`config.mk`:
```
export PLATFORM = asap7
export DESIGN_NAME = phy_rx_aligner
export DESIGN_NICKNAME = d
export VERILOG_FILES = /design/src/rtl/phy_rx_aligner.sv
export SDC_FILE = /design/constraint.sdc
export NUM_CORES = 1
export LEC_CHECK = 0
export CAP_MARGIN = 15
export CORE_MARGIN = 1.5
export CORE_UTILIZATION = 55
export CORNER = BC
export DETAILED_ROUTE_END_ITERATION = 10
export DONT_BUFFER_PORTS = 1
export HOLD_SLACK_MARGIN = 12.0
export PLACE_DENSITY = 0.73
export SLEW_MARGIN = 40
export SYNTH_ARGS = -nofsm -noshare
export SYNTH_HDL_FRONTEND = slang
export SYNTH_SLANG_ARGS = --single-unit
```
`constraint.sdc`:
```
# times in ps, capacitances in fF
create_clock -name clk_32f -period 280 [get_ports clk_32f]
set_input_delay 56 -clock clk_32f [delete_from_list [all_inputs] [get_ports clk_32f]]
set_output_delay 56 -clock clk_32f [all_outputs]
set_load 5 [all_outputs]
```
`src/rtl/phy_rx_aligner.sv`:
```
// Serial-to-parallel receive aligner: hunts for COM, byte-aligns, declares sync,
// strips COM idles and packs data bytes into DATA_W-bit words.
//
// state      | meaning
// -----------+--------------------------------------------------------------
// LOOKING    | bit-by-bit hunt for COM in the serial stream
// SYNCING    | byte-aligned, counting consecutive COMs toward SYNC_COUNT
// ACTIVE     | synchronised; data bytes packed, COM idles dropped, gap watched
module phy_rx_aligner #(
  parameter int unsigned DATA_W     = 32,
  parameter logic [7:0]  COM        = 8'hBC,
  parameter int unsigned SYNC_COUNT = 4,
  parameter int unsigned MAX_GAP    = 64
) (
  input  logic              clk_32f,
  input  logic              reset,
  input  logic              data_in,
  output logic [DATA_W-1:0] data_out,
  output logic              valid_out,
  output logic              sincronizar_bus
);

  localparam int unsigned NB    = DATA_W / 8;
  localparam int unsigned IDX_W = (NB > 1) ? $clog2(NB) : 1;

  localparam logic [1:0] ST_LOOKING = 2'd0;
  localparam logic [1:0] ST_SYNCING = 2'd1;
  localparam logic [1:0] ST_ACTIVE  = 2'd2;

  logic [1:0]        state;
  logic [7:0]        shift;
  logic [7:0]        shift_nxt;
  logic [2:0]        bit_cnt;
  logic [3:0]        com_cnt;
  logic [7:0]        gap_cnt;
  logic [IDX_W-1:0]  byte_idx;
  logic [DATA_W-1:0] word_buf;
  logic [DATA_W-1:0] word_nxt;
  logic              byte_done;
  logic              is_com;

  assign shift_nxt = {shift[6:0], data_in};
  assign is_com    = (shift_nxt == COM);
  assign byte_done = (state != ST_LOOKING) && (bit_cnt == 3'd7);

  // Slot 0 lands in the MSBs so the first received byte leads the word.
  always_comb begin
    word_nxt = word_buf;
    for (int i = 0; i < NB; i++) begin
      if (byte_idx == IDX_W'(i)) begin
        word_nxt[DATA_W-8-8*i +: 8] = shift_nxt;
      end
    end
  end

  always_ff @(posedge clk_32f) begin
    if (reset) begin
      state           <= ST_LOOKING;
      shift           <= 8'd0;
      bit_cnt         <= 3'd0;
      com_cnt         <= 4'd0;
      gap_cnt         <= 8'd0;
      byte_idx        <= '0;
      word_buf        <= '0;
      data_out        <= '0;
      valid_out       <= 1'b0;
      sincronizar_bus <= 1'b0;
    end else begin
      shift     <= shift_nxt;
      valid_out <= 1'b0;
      if (state != ST_LOOKING) begin
        bit_cnt <= bit_cnt + 3'd1;
      end
      case (state)
        ST_LOOKING: begin
          if (is_com) begin
            bit_cnt <= 3'd0;
            com_cnt <= 4'd1;
            if (SYNC_COUNT == 1) begin
              state           <= ST_ACTIVE;
              sincronizar_bus <= 1'b1;
            end else begin
              state <= ST_SYNCING;
            end
          end
        end
        ST_SYNCING: begin
          if (byte_done) begin
            if (is_com) begin
              com_cnt <= com_cnt + 4'd1;
              if (com_cnt == 4'(SYNC_COUNT - 1)) begin
                state           <= ST_ACTIVE;
                sincronizar_bus <= 1'b1;
              end
            end else begin
              // hunt restarts next cycle; this edge does not realign
              state   <= ST_LOOKING;
              com_cnt <= 4'd0;
            end
          end
        end
        ST_ACTIVE: begin
          if (byte_done) begin
            if (is_com) begin
              gap_cnt <= 8'd0;
            end else if (gap_cnt == 8'(MAX_GAP)) begin
              // loss outranks word completion: partial or full word is dropped
              state           <= ST_LOOKING;
              sincronizar_bus <= 1'b0;
              byte_idx        <= '0;
              gap_cnt         <= 8'd0;
              com_cnt         <= 4'd0;
            end else begin
              gap_cnt  <= gap_cnt + 8'd1;
              word_buf <= word_nxt;
              if (byte_idx == IDX_W'(NB - 1)) begin
                data_out  <= word_nxt;
                valid_out <= 1'b1;
                byte_idx  <= '0;
              end else begin
                byte_idx <= byte_idx + 1'b1;
              end
            end
          end
        end
        default: state <= ST_LOOKING;
      endcase
    end
  end

endmodule
```
# Yosys cells after proc, flatten, opt, wreduce, memory -nomap -nowiden
# Index checks and enable logic that the tools add are counted.
# totals
regBits,92
inputBits,3
elab_cells,83
out_inout_bits,34
# classes
add_sub_neg,4
bitwise,4
reduce_logical,14
n_mux,34
n_eq_ne,17
# ops
cell,n
8-bit 2-to-1 mux,6
4-bit 2-to-1 mux,6
2-bit 2-to-1 mux,9
"2-bit != test, second input constant",7
4-bit one-hot mux with 3 select lines,1
6-bit AND reduction,2
3-bit 2-to-1 mux,3
"8-bit by 1-bit adder with 8-bit output, second input constant",1
"8-bit by 7-bit equality test with 1-bit output, second input constant",1
"8-bit equality test, second input constant",1
1-bit 2-to-1 mux,7
7-bit AND reduction,1
"2-bit equality test, second input constant",3
2-bit one-hot mux with 3 select lines,1
5-bit AND reduction,1
5-bit OR reduction,1
"4-bit by 1-bit adder with 4-bit output, second input constant",1
"2-bit by 1-bit equality test with 1-bit output, second input constant",2
"4-bit by 2-bit equality test with 1-bit output, second input constant",1
2-bit logical NOT,2
1-bit inverter,4
4-bit AND reduction,1
2-bit nonzero test,2
"3-bit by 1-bit adder with 3-bit output, second input constant",1
other kinds (8),8

# Longest topological paths before layout
# Gate-level depths: netlist of run 1.
# depth
ltp_word,5
mapped_depth,9
depth_no_buf,6

# Worst setup path before layout of run 1
# OpenSTA, ideal clock, no wires.
# synth_path
path_type,reg2reg
from,reg bit_cnt[0]
to,reg word_buf[23]
required_ps,264.8
stages_incl_launch_ff,9
setup_time_ps,15.2
synth_period_minus_slack_ps,228.0
path_buffers,3
t_arrival_ps,212.8
path_slack_ps,52.0
path_cell_list,DFFHQNx1 > OR3x1 > OR3x1 > BUFx6f > OR5x1 > BUFx6f > BUFx6f > NAND2x1 > OA211x2
# synth_via
elab_chain_len,3
# synth_rtl
item,line,rtl
"start, declared",33,logic [2:0] bit_cnt;
"start signal, assigned",72,bit_cnt <= bit_cnt + 3'd1;
3-bit equality test,44,assign byte_done = (state != ST_LOOKING) && (bit_cnt == 3'd7);
1-bit logical AND,44,
4-bit AND reduction (no line),--,
"end signal, assigned",115,word_buf <= word_nxt;
"end, declared",37,logic [DATA_W-1:0] word_buf;
# Every way passes these cells.
# A chain may end at the register's enable or synchronous reset.

# Final worst setup path of run 1
# layout_path
from,reg bit_cnt[0]
to,reg byte_idx[1]
# layout_via
elab_chain_len,3
# layout_rtl
item,line,rtl
3-bit equality test,44,
1-bit logical AND,44,
3-bit AND reduction (no line),--,
"end signal, assigned",121,byte_idx <= byte_idx + 1'b1;
"end, declared",36,logic [IDX_W-1:0] byte_idx;
# Every way passes these cells.

==> results by stage, run 1 <==
Outcome:
- The flow ran to the end, and the final reports show no timing, DRC or antenna violations.

Cells and area:
- After routing the design area is 55.1 µm².
- The net count of the finished layout is 391.
- Of the cells placed in the final design, the portion with a size suffix greater than 1 is 0.237.
- The layout has 453 filler cells.
- The repair_antennas step left the layout with diodes totalling 0.
- Relative to the synthesized area, the layout overhead comes to 6.03%.

Setup path:
- The kind of capture point of the worst setup path is a register.
- Data on the critical path arrives at its endpoint at 288 ps.
- The critical path's most frequent cell is OR3x1.
- The critical path goes through OR3x1 > OR3x1 > OR5x1 > BUFx3 > OA211x2 > AOI211x1.
- In this design, the largest share of critical-path delay is due to simple AND/OR/NAND/NOR gates.
- On the critical path, the stage with the largest delay is an instance of DFFHQNx1.
- STA classifies the critical path startpoint as a register.
- The type of the worst setup path is reg2reg.
- In this run the worst path has a maximum fanout of 18.
- The stage delay of the slowest cell on the critical path is 54 ps.
- Together, buffers and inverters on the worst path number 1.
- At the worst endpoint, the required time is 317 ps.

Placed design:
- The total half-perimeter wirelength after legalization and detailed placement is 565 µm.
- Once placement finished, the instance area stood at 52.3 µm².
- The congestion estimate from routability-driven global placement came to 0.526.
- Buffers placed on the I/O ports in this run total 0.

Flow run:
- The count of max-cap constraint violations is 0.

Route:
- For this run, design rule violations remaining after detail routing come to 0.
- The number of nets with antenna violations after routing is 0.
- After detailed routing, the number of vias per cell comes to 6.92.
- For this block, the via count after detailed routing is 3202.
- The iteration-0 DRC count of the detailed router is 109.
- The pre-antenna-repair detailed-routing pass consisted of 3 iterations.
- The average wire length per cell after detail routing is 1.78 µm.
- The final routed wirelength across all metal layers is 824 µm.

Yosys:
- Averaged over all synthesized cells, the footprint is 0.132 µm².
- Counting instances in the post-synthesis netlist gives the leading cell types as DFFHQNx1 (84), NAND2x1 (62), INVx1 (59), OA211x2 (52), AO21x1 (23).
- After technology mapping, the gate count stands at 394.
- The synthesized design spends more area on one cell type than any other, namely DFFHQNx1.
- Counting flops with an async set or reset pin after synthesis yields a share of 0.
- Of the post-synthesis cell area, the dominant cell type holds 0.471.
- Sorting the synthesized cells by area gives the leading types as DFFHQNx1 (47%), OA211x2 (12%), NAND2x1 (10%).
- For this run, the leading register cell type out of synthesis is DFFHQNx1.
- The net count after synthesis is 397.
- The number of different library cells in the post-synthesis netlist is 26.
- After synthesis the cells add up to 52.0 µm².
- The dominant combinational cell family by area after synthesis is compound AO/OA/AOI/OAI gates.
- The simple-gate area share of the yosys netlist is 0.208.
- The adder and majority cell fraction of the synthesized area is 0.
- Among all cell types in the netlist, the one instantiated most often is DFFHQNx1.
- The area fraction in compound gates after synthesis is 0.227.
- For this run, the number of Yosys warnings is 1.
- Of the total synthesized cell area, the portion taken by XOR and XNOR cells is 0.
- In this run, synthesis produced a sequential element count of 84.
- For this run, the register share of the synthesized area comes to 0.471.

Timing:
- The highest clock rate is 3.98 GHz.
- The final critical-path share of the clock period is 0.898.
- For the pin with the worst max-slew slack, the measured transition is 127 ps.
- The setup TNS is 0 ps.
- The number of pins with negative max-slew slack in the final report came to 0.
- Setup repair after global routing left no endpoint under its margin.
- The setup clock skew after layout is 4.66 ps.
- The number of endpoints with negative hold slack in the final report is 0.
- Setup violations remaining at the end of the flow were counted as 0.
- In this run the tightest slew margin relative to its limit is 0.605.
- The post-route minimum period is 251 ps.

Floorplanning:
- Pin placement for this block handled 37 I/O pins.
- The height of the die is 12.7 µm.
- The initialized floorplan defines 35 standard-cell rows.
- The starting density of the core is 0.569.
- The floorplan step set the die width to 12.7 µm.
- The area of the core region is 91.3 µm².
- The overall die area is 162 µm².

Global route:
- The total overflow reported by the global router is 0.
- The via count of the first global-routing pass was 2901.
- The first global-routing pass estimated 1.37 mm of wire.
- Entering global routing, the biggest net connects 64 pins.
- The total global routing track utilization is 0.0634.

Power and ir drop:
- The completed layout was analyzed and its total power is 0.779 mW.
- The leakage component of the power is 34.7 nW.
- The peak supply drop is 0.00663 V.
- The power density over the cells is 14100 nW/µm².

Clocking:
- The later pin in the worst-skew pair is clocked with a latency of 50 ps.
- The total clock buffers created by CTS is 9.
- Clock tree synthesis found a total of 84 sinks.
- The TritonCTS clock tree is built.
- The buffer cell driving the clock tree root is BUFx2.
- The clock tree synthesis step divided the H-tree into 3 levels.
- The number of post-CTS setup repair buffers is 0.
- After clock tree synthesis, the clock-pin slew on the worst setup and hold paths is 35 ps.
- The maximum clock insertion buffer count is 2.

Min path:
- The classification of the worst-slack hold path is in2reg.
power by group:
part           leakage, nW  internal [mW]  switching, mW
registers             13.9          0.450        0.00102
logic                 19.4        0.00351        0.00996
clock network         1.52          0.134          0.180
total                 34.7          0.587          0.191
stage by stage:
step,setup slack [ps],utilization,std cells,hold slack [ps]
after global routing,20.1,0.603,463,18.8
after floorplan,52.0,-,394,35.1
after global placement,40.0,0.573,443,36.0
final,28.7,0.603,463,21.0
after detailed placement,35.8,0.573,443,36.3
after CTS,28.9,0.602,462,12.8
final cells by class:
type / count / area (µm²) / share of cell area
flip-flops and latches: 84 / 24.5 / 0.445
multi-input cells: 224 / 22.6 / 0.410
inverters: 59 / 2.58 / 0.0468
well taps: 70 / 2.04 / 0.0370
clock buffers: 11 / 1.33 / 0.0241
clock inverters: 5 / 1.17 / 0.0212
repair buffers: 10 / 0.875 / 0.0159
state kept, by name (all words and copies together) (netlist names):
signal	count
bit_cnt	3
byte_idx	2
com_cnt	4
data_out	32
gap_cnt	8
shift	7
sincronizar_bus	1
state	2
valid_out	1
word_buf	24
cells by family (layout without fill, tap and decap cells):
group | Yosys count | after routing
and+or+nand+nor | 119 | 119
AOI/OAI and AO/OA | 105 | 105
buffers and inverters | 86 | 85
DFF | 84 | 84
metal layers:
layer,routed length (µm),GRT usage
M7,0,0
M6,0,0
M5,24,0.0170
M4,72,0.0241
M3,407,0.126
M2,319,0.142
what timing repair did:
action	in CTS	in global routing
hold endpoints to repair	26	1
gates resized for setup	0	0
hold buffers	3	1
final timing paths:
kind	slack, ps	depth (start not counted)	to	start
worst max register to register	29	6	byte_idx[1]	bit_cnt[0]
worst min register to register	37	1	data_out[5]	data_out[5]
worst min-delay path	21	2	shift[0]	data_in
worst max-delay path	29	6	byte_idx[1]	bit_cnt[0]
cells in the final DEF, fill, tap and decap left out:
| master | netlist | final |
|---|---|---|
| DFFHQNx1 | 84 | 84 |
| NAND2x1 | 62 | 62 |
| INVx1 | 59 | 59 |
| OA211x2 | 52 | 52 |
| AO21x1 | 23 | 23 |
| AOI21x1 | 15 | 15 |
| BUFx2 | 18 | 13 |
| NOR2x1 | 11 | 11 |
| OR3x1 | 9 | 9 |
| AND2x2 | 9 | 9 |
| AND3x1 | 9 | 9 |
| AND4x1 | 5 | 5 |
| OR5x1 | 5 | 5 |
| OAI21x1 | 5 | 5 |
| BUFx3 | 6 | 5 |
| AO32x1 | 4 | 4 |
| OR2x2 | 3 | 3 |
| CKINVDCx5p33 | 0 | 3 |
| AND5x1 | 2 | 2 |
| OA21x2 | 2 | 2 |
| AOI211x1 | 2 | 2 |
| OR4x1 | 2 | 2 |
| INVx5 | 0 | 2 |
| NAND3x1 | 1 | 1 |
| OR3x4 | 1 | 1 |
| AO221x1 | 1 | 1 |
| AOI221x1 | 1 | 1 |
| BUFx12 | 0 | 1 |
| BUFx24 | 0 | 1 |
| BUFx6f | 3 | 1 |
(Power assumes the default switching activity.)
==> inputs of run 2 (changes only) <==
--- a/config.mk
+++ b/config.mk
@@ -13,6 +13,7 @@
 export DONT_BUFFER_PORTS = 1
 export HOLD_SLACK_MARGIN = 12.0
 export PLACE_DENSITY = 0.73
+export REMOVE_ABC_BUFFERS = 1
 export SLEW_MARGIN = 40
 export SYNTH_ARGS = -nofsm -noshare
 export SYNTH_HDL_FRONTEND = slang
==> constraint.sdc (replaced) <==
# times in ps, capacitances in fF
create_clock -name clk_32f -period 250 [get_ports clk_32f]
set_input_delay 50 -clock clk_32f [delete_from_list [all_inputs] [get_ports clk_32f]]
set_output_delay 50 -clock clk_32f [all_outputs]
set_load 5 [all_outputs]
==> run 2 against run 1 <==
Clock power up 42%. Maximum frequency up 6.7%. Utilization up 1.3 points. Die area unchanged. Sequential power up 12%. Sequential share of layout area down 0.92 points. Largest power group unchanged. First-iteration DRC count down 5.5%. Critical path depth up 1. Count of clock-buffer cells in the layout up 3. Cell area up 2.1%. Cell count up 1.5%. Via count up 2.8%.
==> results by stage, run 2 (synthesized netlist as in run 1, its figures left out) <==
Cells and area:
- The number of flip-flops under the largest register name is 32.
- The post-route non-filler standard cell count is 470.
- In the final layout, the share of cells above drive strength 1 is 0.250.
- Measured on the finished design, the core utilization comes to 0.616.
- Ranked by flip-flop count, first place goes to data_out.
- In the final layout, the registers with the most flip-flops are data_out (32), word_buf (24), gap_cnt (8).
- The library cells used most frequently in the layout, excluding fill and tap cells, are DFFHQNx1 (84), NAND2x1 (62), INVx1 (59).
- The final net count is 398.
- Leaving out fill and tap cells, the most frequent cell in the layout is DFFHQNx1.
- The number of antenna diodes in the final layout is 0.
- From synthesis to final layout, the design area changed by 8.28%.

Floorplanning:
- The I/O pin total is 37.
- The width of the chip is 12.7 µm.
- The number of cell rows is 35.
- In this run the vertical extent of the chip is 12.7 µm.
- The initial utilization of the core area, before any placement, comes to 0.569.
- After floorplanning, the core was sized to cover 91.3 µm².
- The floorplan step defined a die boundary enclosing 162 µm².

Placed design:
- At the placement stage, the worst setup path has a slack of 16.4 ps.
- The number of input and output port buffers inserted is 0.
- Once detailed placement completed, the half-perimeter wirelength came to 592 µm.
- The congestion estimate from routability-driven global placement came to 0.527.
- Once placement completed, the tool counted placed cells totaling 452.

Route:
- Summed over all layers, the routed wires come to 847 µm.
- The wire length on M3 is 417 µm.
- For this run, design rule violations remaining after detail routing come to 0.
- The iteration-0 DRC count of the detailed router is 103.
- The wire length on M2 is 331 µm.
- The number of nets with antenna violations after routing is 0.
- The detailed-routing iteration count for the pre-antenna-repair pass is 6.
- The total number of vias is 3293.
- The average wire length per cell after detail routing is 1.80 µm.
- The post-detailed-route via-to-cell ratio is 7.01.
- Wire segments on M4 add up to 74 µm in the final route.

Timing:
- Based on the critical path, the design can be clocked at up to 4.25 GHz.
- Dividing the final minimum period by the clock period gives 0.942.
- The number of pins with negative max-slew slack in the final report is 0.
- Clock skew on the completed layout was measured at 4.64 ps.
- The number of endpoints with negative hold slack in the final report is 0.
- The total of endpoints with negative setup slack in the final report is 0.
- Setup repair after global routing left no endpoint under its margin.
- The setup TNS is 0 ps.
- Setup slack on the critical path of the routed design comes to 14.5 ps.
- The post-route minimum period is 235 ps.
- The worst pin sits at a relative slew slack of 0.696.
- The slew of the pin with the lowest slew margin is 97.2 ps.

Setup path:
- STA classifies the critical path endpoint as a register.
- The arrival time at the worst endpoint is 285 ps.
- The dominant delay contributor by cell family on the critical path is simple AND/OR/NAND/NOR gates.
- The critical path goes through INVx1 > AND3x1 > AND2x2 > AND5x1 > BUFx6f > NAND2x1 > OA211x2.
- Together, buffers and inverters on the worst path number 2.
- For this run, the slowest stage of the critical path takes 53 ps.
- The critical path is of the reg2reg type.
- STA classifies the critical path startpoint as a register.
- At the worst endpoint, the required time is 300 ps.
- Along the worst path, the maximum fanout reaches 22.
- The cell with the biggest individual delay on the critical path is DFFHQNx1.

Clocking:
- The clock latency reported for the late side of the worst-skew pair is 49 ps.
- The buffer cell driving the clock tree root is BUFx2.
- The maximum clock insertion buffer count is 2.
- The number of clock sinks is 84.
- The H-tree was split into 3 levels.
- The number of post-CTS setup repair buffers is 0.
- The TritonCTS clock tree is built.
- The clock-pin slew on the worst setup and hold paths is 32 ps.
- In this run, CTS created clock tree buffers numbering 9.

Min path:
- The classification of the worst-slack hold path is in2reg.

Power and ir drop:
- In this run the power density over the cells is 17200 nW/µm².
- Across the VDD grid, the largest voltage drop is 0.00685 V.
- The leakage component of the power is 36.7 nW.

Flow run:
- The count of max-cap constraint violations is 0.

Outcome:
- The run finished with clean final reports.

Global route:
- Entering global routing, the biggest net connects 43 pins.
- The first-pass GRT wire length is 1.42 mm.
- The via count of the first global-routing pass came to 3125.
- Across every metal layer, demand over resource in global routing totals 0.0654.
- The total overflow left after global routing is 0.
[run 2: worst register-to-register path: stages, from the launching register on]
cell and delay (ps):
DFFHQNx1 53, INVx1 15, AND3x1 26, AND2x2 27
AND5x1 48, BUFx6f 27, NAND2x1 16, OA211x2 26
[run 2: power by group]
group | leakage, nW | total (mW) | internal, mW | switching (mW)
Clock | 2.26 | 0.447 | 0.253 | 0.193
Sequential | 13.9 | 0.505 | 0.504 | 0.00107
Combinational | 20.6 | 0.0148 | 0.00382 | 0.0110
[run 2: final timing paths]
check / start / to / slack, ps / depth (start not counted)
worst min register to register: data_out[1] / data_out[1] / 37 / 1
worst max-delay path: bit_cnt[0] / data_out[11] / 15 / 7
worst max register to register: bit_cnt[0] / data_out[11] / 15 / 7
worst min-delay path: data_in / shift[0] / 18 / 2
[run 2: layer usage]
layer | vias to the layer above | global-route usage | share of wire
M1 | 1327 | - | -
M7 | - | 0 | 0
M3 | 169 | 0.135 | 0.49
M6 | 0 | 0 | 0
M2 | 1760 | 0.146 | 0.39
M4 | 37 | 0.0204 | 0.087
M5 | 0 | 0.0172 | 0.027
[run 2: what timing repair did]
item,in CTS,in global routing
hold buffers,2,0
resized for setup,0,0
hold endpoints to repair,28,0
[run 2: cell type report]
| type | count | area [µm²] |
|---|---|---|
| sequential | 84 | 24.5 |
| clock inverter | 2 | 0.642 |
| clock buffer | 14 | 2.32 |
| fill | 459 | 35.1 |
| inverter | 59 | 2.58 |
| tap | 70 | 2.04 |
| timing repair buffer | 17 | 1.57 |
| multi-input combinational | 224 | 22.6 |
[run 2: through the flow]
step           cell area (µm²)  total power, mW  hold slack, ps
6_report                  56.3            0.967            17.8
5_1_grt                   56.3            0.984            15.6
4_1_cts                   56.3            0.969            17.4
3_5_place_dp              53.2            0.536            36.4
3_3_place_gp              53.2            0.536            36.2
2_1_floorplan             49.7            0.533            35.1
==> inputs of run 3 (changes only) <==
--- a/config.mk
+++ b/config.mk
@@ -5,6 +5,7 @@
 export SDC_FILE = /design/constraint.sdc
 export NUM_CORES = 1
 export LEC_CHECK = 0
+export ABC_AREA = 1
 export CAP_MARGIN = 15
 export CORE_MARGIN = 1.5
 export CORE_UTILIZATION = 55
==> run 3 against run 2 <==
Highest routed layer unchanged. Utilization decreased by 0.92 points. Cell area is 28% higher. Worst hold slack got worse by 0.85 ps. Critical endpoint is now word_buf[31]. First-iteration DRC count fell by 35%.
==> results by stage, run 3 <==
Global route:
- Across every metal layer, demand over resource in global routing totals 0.0706.
- The via count of the first global-routing pass is 3866.
- The first-pass GRT wire length is 1.82 mm.
- Summed over all layers, the global routing overflow is 0.
- The pin count of the biggest net entering global routing is 44.

Cells and area:
- The number of flip-flops under the largest register name is 32.
- The largest registers in the layout are data_out (32), word_buf (24), gap_cnt (8).
- Of the cells placed in the final design, the portion with a size suffix greater than 1 is 0.141.
- Ranked by flip-flop count, first place goes to data_out.
- The repair_antennas step left the layout with diodes totalling 0.
- The post-route non-filler standard cell count is 619.
- In the final design database the tool counted 538 nets.
- Leaving out fill and tap cells, the most frequent cells in the layout are DFFHQNx1 (84), INVx1 (77), AOI21x1 (74).
- Compared with the post-synthesis result, the final layout area differs by 7.68%.
- The most frequent standard cell in the layout excluding fill and tap cells is DFFHQNx1.

Timing:
- At the pin with the least slew margin, the transition time is 103 ps.
- Setup repair after global routing left no endpoint under its margin.
- The worst path meets setup with 15.1 ps of slack.
- For the final database, setup skew stands at 3.90 ps.
- Headroom to the max-slew limit came out at 0.677.
- The total of endpoints with negative setup slack in the final report is 0.
- The setup TNS is 0 ps.
- For this run, the top clock speed supported by timing is 4.26 GHz.
- Dividing the final minimum period by the clock period gives 0.939.
- The worst path needs 235 ps of the cycle, external delays included.
- The number of pins with negative max-slew slack in the final report is 0.
- The number of endpoints with negative hold slack in the final report came to 0.

Route:
- Dividing the detail-routed wire length by the instance count gives 1.77 µm.
- Summed over all layers, the routed wires come to 1.10 mm.
- The post-detailed-route via-to-cell ratio is 6.73.
- The detailed-routing iteration count for the pre-antenna-repair pass is 4.
- For this run, design rule violations remaining after detail routing come to 0.
- The number of nets with antenna violations after routing is 0.
- The iteration-0 DRC count of the detailed router is 67.
- The routed layout has 4167 vias.

Yosys:
- DFFHQNx1 takes more of the synthesized area than any other cell.
- For this run, the register share of the synthesized area comes to 0.365.
- The post-synthesis average cell area is 0.126 µm².
- By area the synthesized netlist is led by DFFHQNx1 (37%), AOI21x1 (13%), NOR2x1 (8.0%).
- After synthesis the cells add up to 67.0 µm².
- DFFHQNx1 is the most common cell in the netlist.
- The flip-flop and latch count after synthesis is 84.
- Counting distinct cell types in the post-synthesis netlist gives 26.
- The area share of the leading cell type in the synthesized netlist is 0.365.
- For this run, asynchronously set or reset flops after synthesis account for 0.
- The commonest cells after synthesis are DFFHQNx1 (84), INVx1 (77), AOI21x1 (74), NOR2x1 (61), NAND2x1 (54).
- The Yosys warning count is 1.
- The most common flop cell mapped by yosys is DFFHQNx1.
- The number of instances in the synthesized netlist is 534.

Floorplanning:
- The width of the chip is 14.0 µm.
- The core region is 119 µm².
- The number of cell rows is 40.
- 37 I/O pins were placed.
- The initial utilization of the core area, before any placement, comes to 0.563.
- The die is 14.0 µm tall.
- The overall die area is 197 µm².

Setup path:
- The worst setup path is captured at a register.
- The maximum fanout along the worst path is 15.
- The required time of the critical path is 286 ps.
- The path depth of the worst reg2reg path is 9.
- The stage delay of the slowest cell on the critical path is 50 ps.
- The number of buffers and inverters on the critical path is 2.
- For this design, the slowest cell found on the critical path is DFFHQNx1.
- By startpoint and endpoint, the worst setup path is classified as reg2reg.
- The startpoint type of the worst setup path is a register.
- The number of gates on the worst path with buffers counted is 9.
- Among the stages of the critical path, the cell type that occurs most often is NOR2x1.
- The signal on the critical path passes through INVx1 > NOR2x1 > NAND2x1 > NOR2x1 > NOR2x1 > NAND2x2 > BUFx3 > NOR2x1 > AOI211x1.
- The dominant delay contributor by cell family on the critical path is simple AND/OR/NAND/NOR gates.
- The arrival time at the worst endpoint is 271 ps.

Power and ir drop:
- Of the total power, registers draw 0.501.
- Of the total power, the clock network draws 0.455.
- The power dissipated by switching net loads is 0.209 mW.
- Of the total power, the share spent switching nets is 0.207.
- The internal power of the cells totals 0.801 mW.
- The part of the total power dissipated in combinational logic is 0.044.
- Dividing total power by cell area gives a power density of 14000 nW/µm².
- The leakage component of the power is 44.2 nW.
- IR analysis of the VDD net gives a maximum drop of 0.00806 V.
- The total power of the final layout is 1.01 mW.

Clocking:
- The H-tree generated during clock tree synthesis spans 3 levels.
- TritonCTS built the clock tree.
- The total clock buffers created by CTS is 9.
- After clock tree synthesis, the clock-pin slew on the worst setup and hold paths is 18 ps.
- The maximum clock insertion buffer count is 2.
- CTS saw 84 sinks.
- The root buffer cell chosen for the clock tree is BUFx4.
- The post-cts repair resize count is 0.
- The clock latency reported for the late side of the worst-skew pair is 49 ps.

Placed design:
- The number of input and output port buffers inserted is 0.
- Detailed placement ended at an HPWL of 792 µm.
- The worst setup slack before clock tree synthesis is 20.0 ps.
- Routability-driven placement finished with a final weighted congestion of 0.512.
- The count of placed standard cells including taps is 600.

Min path:
- The classification of the worst-slack hold path is in2reg.
- Counting instances, the worst hold path has a depth of 3.

Flow run:
- Max-cap violations in this run came to 0.

Outcome:
- The run finished with clean final reports.
-- run 3: cell types whose count changed after synthesis, sizes merged, moves of 5 or more --
cell | before | now
OA21 | 2 | 8
OA211 | 52 | 3
NAND3 | 1 | 33
OAI21 | 5 | 41
AOI21 | 15 | 74
OR3 | 10 | 1
AND4 | 5 | 0
OR5 | 5 | 0
AO21 | 23 | 31
INV | 59 | 82
NOR2 | 11 | 65
-- run 3: worst paths after layout --
path / startpoint / to / slack [ps]
max reg2reg: shift[0] / word_buf[31] / 15
min reg2reg: sincronizar_bus / sincronizar_bus / 36
max: shift[0] / word_buf[31] / 15
min: data_in / shift[0] / 17
-- run 3: layout make-up --
class / count / area, µm²
Fill cell: 620 / 46.8
Tap cell: 80 / 2.33
Timing Repair Buffer: 21 / 2.57
Multi-Input combinational cell: 337 / 36.5
Sequential cell: 84 / 24.5
Clock buffer: 15 / 2.61
Inverter: 82 / 3.69
-- run 3: power by group through the flow --
stage	Clock, mW	Combinational [mW]	Sequential [mW]
global route	0.480	0.0465	0.506
finish	0.460	0.0442	0.506
global placement	0	0.0323	0.526
floorplan	0	0.0342	0.527
CTS	0.464	0.0407	0.506
detailed placement	0	0.0327	0.526
-- run 3: tightest hold or removal path, cell delays in order --
cell	delay, ps
BUFx2	12
INVx2	6
NOR2x1	8
-- run 3: cells by family after synthesis --
family / count (synthesis) / synth area share
compound gates: 158 / 0.261
xor+xnor: 4 / 0.00957
buf+inv: 113 / 0.0911
flops: 84 / 0.365
simple gates: 175 / 0.273
-- run 3: metal layers --
layer | global-route usage | wire (µm) | vias up
M2 | 0.160 | 448 | 2277
M1 | - | - | 1696
M7 | 0 | 0 | -
M5 | 0.0222 | 35 | 0
M3 | 0.139 | 529 | 162
M4 | 0.0224 | 82 | 32
M6 | 0 | 0 | 0
-- run 3: metrics by stage --
step,instance area (µm²),util,hold WS (ps)
global placement,68.8,0.579,35.8
detailed placement,68.8,0.579,36.4
CTS,71.6,0.602,16.2
global route,72.2,0.607,15.1
floorplan,64.6,-,35.1
finish,72.2,0.607,17.0
-- run 3: what timing repair did --
item | CTS | global route
endpoints found under the setup margin | 0 | 0
hold buffers | 2 | 0
setup buffers | 0 | 0
hold endpoints to repair | 43 | 0
